## config.mk

```make
export PLATFORM = ihp-sg13g2
export DESIGN_NAME = la_debounce
export DESIGN_NICKNAME = d
export VERILOG_FILES = /design/src/rtl/la_debounce.sv
export SDC_FILE = /design/constraint.sdc
export NUM_CORES = 1
export LEC_CHECK = 0
export BUFFER_PORTS_ARGS = -buffer_cell sg13g2_buf_2
export CELL_PAD_IN_SITES_DETAIL_PLACEMENT = 1
export CELL_PAD_IN_SITES_GLOBAL_PLACEMENT = 2
export CORE_AREA = 22 22 85 88
export CTS_BUF_LIST = sg13g2_buf_16
export CTS_CLUSTER_SIZE = 8
export DETAILED_ROUTE_END_ITERATION = 12
export DIE_AREA = 0 0 107 110
export GPL_ROUTABILITY_DRIVEN = 0
export GPL_TIMING_DRIVEN = 0
export MAX_ROUTING_LAYER = Metal4
export PLACE_DENSITY = 0.73
export REMOVE_ABC_BUFFERS = 1
export SLEW_MARGIN = 20
export SYNTH_ARGS = -nofsm -noshare
export SYNTH_HDL_FRONTEND = slang
export SYNTH_SLANG_ARGS = --single-unit
```

## constraint.sdc

```tcl
create_clock -name clk -period 1.2 [get_ports clk]
set_input_delay 0.12 -clock clk [delete_from_list [all_inputs] [get_ports clk]]
set_output_delay 0.12 -clock clk [all_outputs]
set_load 0.02 [all_outputs]
```

## src/rtl/la_debounce.sv

```systemverilog
// Synchronizing debouncer: SYNCPIPE-deep synchronizer, settle-count qualification, clean level with rise/fall strobes.
// Optional registered inverse output qn is built when LA_DEBOUNCE_QN_EN is defined.
module la_debounce #(
  parameter       PROP     = "DEFAULT",
  parameter int   SYNCPIPE = 2,
  parameter int   CNTW     = 8
) (
  input  logic            clk,
  input  logic            nreset,
  input  logic            d,
  input  logic [CNTW-1:0] settle,
  output logic            q,
  output logic            rise,
  output logic            fall,
  output logic            busy
`ifdef LA_DEBOUNCE_QN_EN
  ,
  output logic            qn
`endif
);

  logic [SYNCPIPE-1:0] sync_reg;
  logic                s;

  logic                q_reg, q_next;
  logic                rise_reg, rise_next;
  logic                fall_reg, fall_next;
  logic [CNTW-1:0]     cnt_reg, cnt_next;
  logic                upd;

  // Plain flop chain; the non-default branch is where a vendor sync cell gets dropped in.
  generate
    for (genvar gi = 0; gi < SYNCPIPE; gi++) begin : g_sync
      logic stage_in;
      if (gi == 0) begin : g_first
        assign stage_in = d;
      end else begin : g_next
        assign stage_in = sync_reg[gi-1];
      end

      if (PROP == "DEFAULT") begin : g_std
        always_ff @(posedge clk or negedge nreset) begin
          if (!nreset) sync_reg[gi] <= 1'b0;
          else         sync_reg[gi] <= stage_in;
        end
      end else begin : g_cell
        always_ff @(posedge clk or negedge nreset) begin
          if (!nreset) sync_reg[gi] <= 1'b0;
          else         sync_reg[gi] <= stage_in;
        end
      end
    end
  endgenerate

  assign s = sync_reg[SYNCPIPE-1];

  // Any cycle where s matches q discards progress; >= keeps cnt from passing settle.
  always_comb begin
    upd       = 1'b0;
    cnt_next  = cnt_reg;
    rise_next = 1'b0;
    fall_next = 1'b0;
    if (s == q_reg) begin
      cnt_next = '0;
    end else if (cnt_reg >= settle) begin
      upd       = 1'b1;
      cnt_next  = '0;
      rise_next = s;
      fall_next = ~s;
    end else begin
      cnt_next = cnt_reg + CNTW'(1);
    end
    q_next = upd ? s : q_reg;
  end

  always_ff @(posedge clk or negedge nreset) begin
    if (!nreset) begin
      q_reg    <= 1'b0;
      rise_reg <= 1'b0;
      fall_reg <= 1'b0;
      cnt_reg  <= '0;
    end else begin
      q_reg    <= q_next;
      rise_reg <= rise_next;
      fall_reg <= fall_next;
      cnt_reg  <= cnt_next;
    end
  end

  assign q    = q_reg;
  assign rise = rise_reg;
  assign fall = fall_reg;
  assign busy = (s != q_reg);

`ifdef LA_DEBOUNCE_QN_EN
  logic qn_reg;

  always_ff @(posedge clk or negedge nreset) begin
    if (!nreset)  qn_reg <= 1'b1;
    else if (upd) qn_reg <= ~s;
  end

  assign qn = qn_reg;
`endif

endmodule
```

**Word level (Yosys, flattened, before mapping)**

Index checks and enable logic that the tools add are counted.
Widths: inputs -> output; s select.

- Add/sub/neg operators: 1
- Order comparisons: 1
- Equal/unequal tests: 2
- Muxes and demuxes: 8
- Bitwise operators: 1

Operators by type and width:

| kind | count |
|---|---|
| $mux 8 | 2 |
| $add 8x1->8 const B | 1 |
| $ge 8x8->1 | 1 |
| $mux 1 | 6 |
| $eq 1x1->1 | 1 |
| $ne 1x1->1 | 1 |
| $not 1->1 | 1 |

- Flip-flop bits (word level): 13
- Input port bits: 11
- Output and inout port bits: 4
- Logic and storage cells: 19

**Logic depth before layout (Yosys ltp)**

Gate-level depths: netlist of run 1.

- Depth after elaboration: 3
- Mapped depth: 6
- Mapped depth without buffers: 5

**Worst setup path before layout of run 1**

Ideal clock, no wire load.

- Kind: reg2reg
- Start point: register cnt_reg[1]
- End point: register rise_reg, in the netlist rise
- Setup time: 116 ps
- Arrival time: 893 ps
- Required time: 1,084 ps
- Slack: 191 ps
- Cell stages (with the launch flop): 7
- Path buffers: 1
- Period minus slack after synthesis: 1,009 ps
- Cell sequence: dfrbpq_1 > inv_8 > a221oi_1 > a221oi_1 > o21ai_1 > buf_4 > and2_1

- Cells in the longest elaborated chain, start to end: 3

RTL lines:

| what | line | RTL |
|---|---|---|
| start: declaration | 28 | `logic [CNTW-1:0] cnt_reg, cnt_next;` |
| start signal: assignment | 86 | `cnt_reg <= cnt_next;` |
| $ge 8x8->1 | 65 | `end else if (cnt_reg >= settle) begin` |
| $mux 1 | 65 |  |
| $mux 1 | 63 | `if (s == q_reg) begin` |
| via rise_next | 26 | `logic rise_reg, rise_next;` |
| end signal: assignment | 84 | `rise_reg <= rise_next;` |
| end: declaration | 26 |  |

The timed path passes the listed nets, and every way through them passes these cells.
A chain may end at the register's enable or synchronous reset.

**Final worst setup path of run 1**

- Start point: register cnt_reg[1]
- End point: register q_reg, in the netlist q

- Cells in the longest elaborated chain, start to end: 3

RTL lines:

| what | line | RTL |
|---|---|---|
| $ge 8x8->1 | 65 |  |
| $mux 1 | 65 |  |
| $mux 1 | 63 |  |
| end signal: assignment | 83 | `q_reg <= q_next;` |
| end: declaration | 25 | `logic q_reg, q_next;` |

Every way passes these cells.

==> impl_summary.md, run 1 <==
Run status
The flow ran to the end, and the final reports show no timing, DRC or antenna violations.

Setup path
For the worst flop-to-flop path, the logic depth is 6. By startpoint and endpoint, the worst setup path is classified as flip-flop to flip-flop. Of all nets on the critical path, the largest fanout is 5.

Data arrives at the worst endpoint at approximately 1100 ps. The endpoint kind of the worst setup timing path is a flip-flop. Data on the critical path is required at its endpoint by 1200 ps. STA classifies the critical path startpoint as a flip-flop.

Timing
The transition at the pin with the smallest max-transition slack is 232 ps. The total count of hold-check failures in the final report is 0. The worst pin sits at a relative slew slack of 90.7%. The shortest clock period the worst path allows after layout is 1080 ps. The achievable clock frequency is 0.924 GHz.

The final count of negative-setup-slack endpoints is 0. The share of the clock period used by the worst path is 90.2%. Setup repair after global routing left no endpoint under its margin. The final max-slew violation count is 0. Between clock sinks in the finished design, the worst skew comes to 1.54 ps. Setup slack closes at ~120 ps. The max-fanout violation count was 0.

Place
Once detailed placement completed, the half-perimeter wirelength came to 1700 um. The pre-CTS worst setup slack is -176 ps. Port buffering added 14 buffers. The placed cell area is 1370 sq um.

Synthesis
Ranked by instance count, the synthesized netlist is headed by dfrbpq_1, nand2_1, nor2_1. The most frequently used cell type in the post-synthesis netlist is dfrbpq_1. The number of different library cells in the post-synthesis netlist is 19.

Each instance of the synthesized netlist takes up on average 16.9 sq um. The dominant synthesized flop cell is dfrbpq_1. The share of Yosys cell area claimed by the top area cell type is 51.5%. The cell type contributing the most total cell area after synthesis is dfrbpq_1. In the post-synthesis netlist, the biggest area contributors are dfrbpq_1, nand2_1, xnor2_1.

The gate count after technology mapping is 73. The synthesis warning total is 1. The number of register bits inferred by synthesis is 13. The netlist area before placement is 1240 sq um. The sequential area share after synthesis is 51.5%.

Floorplan
The total number of placement rows is 17. The die covers 11800 sq um. The die width is 107 um.

The die extent in y is 110 um. The total number of tap cells is 0. The initial utilization of the core area, before any placement, comes to 30.6%.

For this design the top-level I/O count stands at 15. The placeable core area is 4040 sq um.

CTS
After clock tree synthesis, the clock-pin slew on the worst setup and hold paths is 20 ps. The total CTS buffers is 3. The clock latency of the later-clocked register in the worst-skew pair is 120 ps. TritonCTS built the clock tree. CTS placed an instance of buf_16 at the clock tree root. CTS built an H-tree with a depth of 1.

The clock sink count is 13. The clock passes through at most 2 buffers.

Routing
The number of DRC markers after the initial detailed-route iteration is 27. After detailed routing, the average wire length per cell comes to 22.1 um. The count of unresolved DRC violations after routing is 0. The detailed-route via count is 527. Dividing the detail-routed via count by the number of cells gives about 5.4. The number of nets with antenna violations after routing is 0. Summed over all layers, the routed wires come to 2140 um. The first TritonRoute pass finished after 2 iterations.

Global route
The global-route total usage across every layer is 3.91%. The maximum number of pins on one net before global-route repair is 9. Summed over all layers, the global routing overflow is 0. The first global-routing pass estimated approximately 3400 um of wire. The initial antenna violation count was 0. The via count of the first global-routing pass is 571.

Finish
The number of nets in the layout is 109. The layout has 299 filler cells. The synthesis-to-finish area growth is 25.7%. The proportion of layout cells with a drive suffix above 1 is 26.8%. The register with the most flip-flops in the layout has 8 of them. Summing all non-filler instances in the final layout gives an area of 1550 sq um. The antenna diode count is 0.

Min path
Along the worst hold path, the cell count comes to 1. The worst min-delay path category is input pin to flip-flop.

Pwr
The total power density per cell area is about 830 nW/um^2. The maximum vdd ir drop is a little under 0.006 V. Summed over all cells, the static leakage comes to about 150 nW.

Flow run
The max-cap check violation count is 0.
## logic make-up after synthesis
group,synth area share [%]
compound gates,5.73
flops,51.5
mux,1.62
buf+inv,3.67
xor+xnor,9.40
simple gates,28.0
## worst paths after layout
path                               startpoint  slack [ps]            endpoint
min                                         d          90  g_sync[1].stage_in
max reg2reg                        cnt_reg[1]         120                   q
min reg2reg                g_sync[1].stage_in         200                   s
max                                cnt_reg[1]         120                   q
min in group asynchronous              nreset         330  g_sync[1].stage_in
max in group asynchronous              nreset         750          cnt_reg[7]
## metal layers
metal   global-route usage [%]  up-vias  part of all wire (%)  routed length, um
Metal1                       -      300                     -                  -
Metal2                    7.43      227                    57               1220
Metal3                    4.20        0                    43                922
Metal4                       0        0                     0                  0
Metal5                       -        -                     0                  0
## through the flow
step	std cells	util (%)	power (mW)	hold WS [ps]	setup TNS, ps
floorplan	71	-	0.751	152	-14.6
global placement	85	33.2	0.796	188	-1610
detailed placement	89	33.9	0.805	189	-509
CTS	96	38.0	1.30	79.6	0
global route	97	38.4	1.34	79.4	0
finish	97	38.4	1.30	85.6	0
## where the power goes
group | switching (mW) | internal, mW
combinational | 0.0599 | 0.0659
clock | 0.125 | 0.366
sequential | 0.0381 | 0.641
## worst max-delay path: stages (launching register included)
cell and delay, ps:
dfrbpq_2 240, inv_8 30, a221oi_1 130, a221oi_1 120, o21ai_1 140, buf_2 120, mux2_2 180
## placed cells by master (no fill, tap or decap)
master,synthesis,routed
dfrbpq_1,13,10
nor2_1,9,9
dfrbpq_2,0,3
and4_2,1,1
xor2_1,3,3
o21ai_1,3,3
a221oi_1,3,3
mux2_2,1,1
nand3_1,2,2
inv_8,1,1
inv_1,1,2
buf_2,0,16
and2_1,3,3
nor2b_1,5,4
or2_1,1,1
nand2_1,11,11
nor2b_2,0,1
buf_16,0,3
buf_1,1,6
nand4_1,2,2
nand2b_1,7,7
xnor2_1,5,5
## cell type report
cell class	count	area (sq um)	share of cell area [%]
Multi-Input combinational cell	56	557	35.9
Clock buffer	3	136	8.76
Sequential cell	13	642	41.4
Inverter	2	23.6	1.52
Timing Repair Buffer	22	189	12.1
Clock inverter	1	5.44	0.350
## repair_timing
item	in CTS	in global routing
pin swaps	1	2
hold buffers	0	0
resized for setup	2	4
setup endpoints to repair	8	8
setup buffers	3	1
endpoints found under the hold margin	0	0
No activity file was read; power rests on OpenSTA's default activity.
==> run 2, diff against run 1 <==
- SETUP_SLACK_MARGIN: default -> 0.4
==> run 2 against run 1 <==
Effect of this change: routed wire length rose by 16%; sequential share of layout area shrank 4.2 points; register-to-register slack barely moved; clock skew decreased by 0.58 ps; critical path type unchanged; critical endpoint unchanged; highest routed layer unchanged.
==> impl_summary.md, run 2 (synthesized netlist as in run 1, its figures left out) <==
Min path
The worst min-delay path category is input pin to flip-flop.

Finish
Cells fill between 40% and 50% of the core in the end. The number of nets in the layout is 122. Excluding fillers, the count of instances in the completed layout stands at 110.

The register with the most flip-flops in the layout has 8 of them. The post-route cell area is 1740 sq um. The layout has 290 filler cells. In the final layout, the share of cells above drive strength 1 is 34.5%. Leaving out fill and tap cells, the most frequent cells in the layout are buf_2, buf_1, nand2_1, nand2b_1, dfrbpq_1. The antenna diode count is 0. Compared with the post-synthesis result, the final layout area differs by 41.1%.

CTS
The root buffer cell is buf_16. In this run, CTS created clock tree buffers numbering 3. For this design, the sink count on the clock tree is 13. After clock tree synthesis, the clock-pin slew on the worst setup and hold paths is approximately 20 ps. The longest clock path from root to sink contains 2 buffers. Buffers inserted to repair hold after CTS numbered 0.

The later pin in the worst-skew pair is clocked with a latency of 120 ps. TritonCTS built the clock tree. The number of levels in the clock H-tree is 1.

Pwr
The sequential fraction of design power is about half. The share of total power dissipated in combinational logic is 15.9%. The share of total power in the clock network is between 30 and 40%. For this design the ratio of total power to cell area is 789 nW/um^2. Total power for the finished layout comes to 1.38 mW.

The worst-case IR drop observed on VDD is 0.00595 V. Summed over all nets, the switching power comes to 0.243 mW. The internal power of the cells totals 1.13 mW. The leakage power is 144 nW. In this run switching power makes up approximately 18% of total power.

Place
The HPWL reported at the end of detailed placement is about 1700 um. The cell count after placement is 89. Input and output buffers added on the ports amount to 14. In this run the cell area measured after placement is about 1400 sq um. The pre-CTS worst setup slack is -176 ps.

Floorplan
The floorplan step defined a die boundary enclosing 11800 sq um. The initial core utilization is 30.6%. During tapcell insertion the tool placed 0 well taps. The region available for standard cell placement spans approximately 4000 sq um. The die is 107 um wide. The floorplan step set the die height to 110 um.

After floorplanning, the core was divided into 17 placement rows. The top-level I/O count is 15.

Global route
The initial antenna violation count is 0. The first global-routing pass estimated between 3000 and 4000 um of wire. The via count of the first global-routing pass is 642. The global-route total usage across every layer is 4.29%. Entering global routing, the biggest net connects 9 pins.

The sum of overflow across all layers after global routing is 0.

Timing
The setup TNS is 0 ps. Based on the critical path, the design can be clocked at up to 0.925 GHz. The final critical-path setup slack is 118 ps. The max-fanout violation count is 0. The worst clock skew is 0.963 ps. The final max-slew violation count is 0. At the pin with the least slew margin, the transition time is about 230 ps. The total count of hold-check failures in the final report is 0. Of the available clock period, the critical path in the final layout requires 90.1%. The remaining max-slew budget at the tightest pin is between 90% and 100%. Setup repair after global routing could not meet its margin everywhere.

The final count of negative-setup-slack endpoints is 0. Hold is met by 86.1 ps. The shortest clock period the worst path allows after layout is 1080 ps.

Setup path
The slack of the worst reg-to-reg path is around 120 ps. For the worst setup path, the data required time is approximately 1200 ps. Measured in cells, the most critical reg-to-reg path has a length of 6.

The reg-to-reg critical path endpoint is q. The worst endpoint data arrival time is between 1000 and 1500 ps. In this run the worst path has a maximum fanout of 3. The launch point of the worst reg-to-reg path is cnt_reg[1]. The end point of the critical path is q. The critical path launch point type is a flip-flop. The worst setup path is captured at a flip-flop. The kind of critical path is flip-flop to flip-flop. Tracing the worst setup path back leads to its startpoint at cnt_reg[1].

Routing
Detailed routing placed a total of 995 um of wire on Metal3. The detail route stage leaves a number of antenna-violating nets equal to 0. The Metal2 wire length is 1500 um. Wires add up to 2490 um. The total Metal4 wirelength after detailed routing is 0 um. The routed wire length per instance is 22.7 um. The number of DRC markers after the initial detailed-route iteration is 28.

For this run, design rule violations remaining after detail routing come to 0. Summing over every cut layer, the via total after detailed routing is about 590. The first detailed-routing pass took 4 iterations. After detailed routing, the number of vias per cell comes to 5.34.

Run status
The run finished with clean final reports.

Flow run
Max-cap violations in this run came to 0.
-- run 2: cell types whose count changed in the layout (fill, tap and decap cells not counted), sizes merged --
cell  previous run  this run
buf             25        38
-- run 2: area by class of cell --
type | count | area [sq um] | area share (%)
flip-flops and latches | 13 | 648 | 37.1
multi-input cells | 56 | 575 | 33.0
repair buffers | 35 | 354 | 20.3
clock buffers | 3 | 136 | 7.80
inverters | 2 | 25.4 | 1.46
clock inverters | 1 | 5.44 | 0.312
-- run 2: power by group through the flow --
stage	combinational (mW)	sequential, mW	clock, mW
2_1_floorplan	0.0781	0.673	0
3_3_place_gp	0.121	0.675	0
3_5_place_dp	0.127	0.677	0
4_1_cts	0.195	0.668	0.499
5_1_grt	0.239	0.671	0.514
6_report	0.218	0.667	0.489
-- run 2: worst max-delay path, cell delays in order, from the launching register on --
cell and delay [ps]:
dfrbpq_2 210, inv_8 30, a221oi_1 130, a221oi_1 120, o21ai_1 150, buf_2 130, mux2_2 180
-- run 2: timing repair --
| action | 4_1_cts | 5_1_grt |
|---|---|---|
| pin swaps | 7 | 3 |
| endpoints found under the setup margin | 12 | 12 |
| setup buffers | 14 | 3 |
| resized for setup | 20 | 3 |
-- run 2: per-layer routing --
layer	global-route usage [%]	share of wire [%]	vias to the layer above
Metal5	-	0	-
Metal2	8.25	60	262
Metal4	0	0	0
Metal1	-	-	325
Metal3	4.55	40	0
-- run 2: worst min-delay path by stage --
stage / startpoint / end / depth (start not counted)
5_1_grt: d / g_sync[1].stage_in / 1
4_1_cts: d / g_sync[1].stage_in / 1
2_1_floorplan: d / g_sync[1].stage_in / 0
6_report: d / g_sync[1].stage_in / 1
3_3_place_gp: g_sync[1].stage_in / s / 0
3_5_place_dp: g_sync[1].stage_in / s / 0
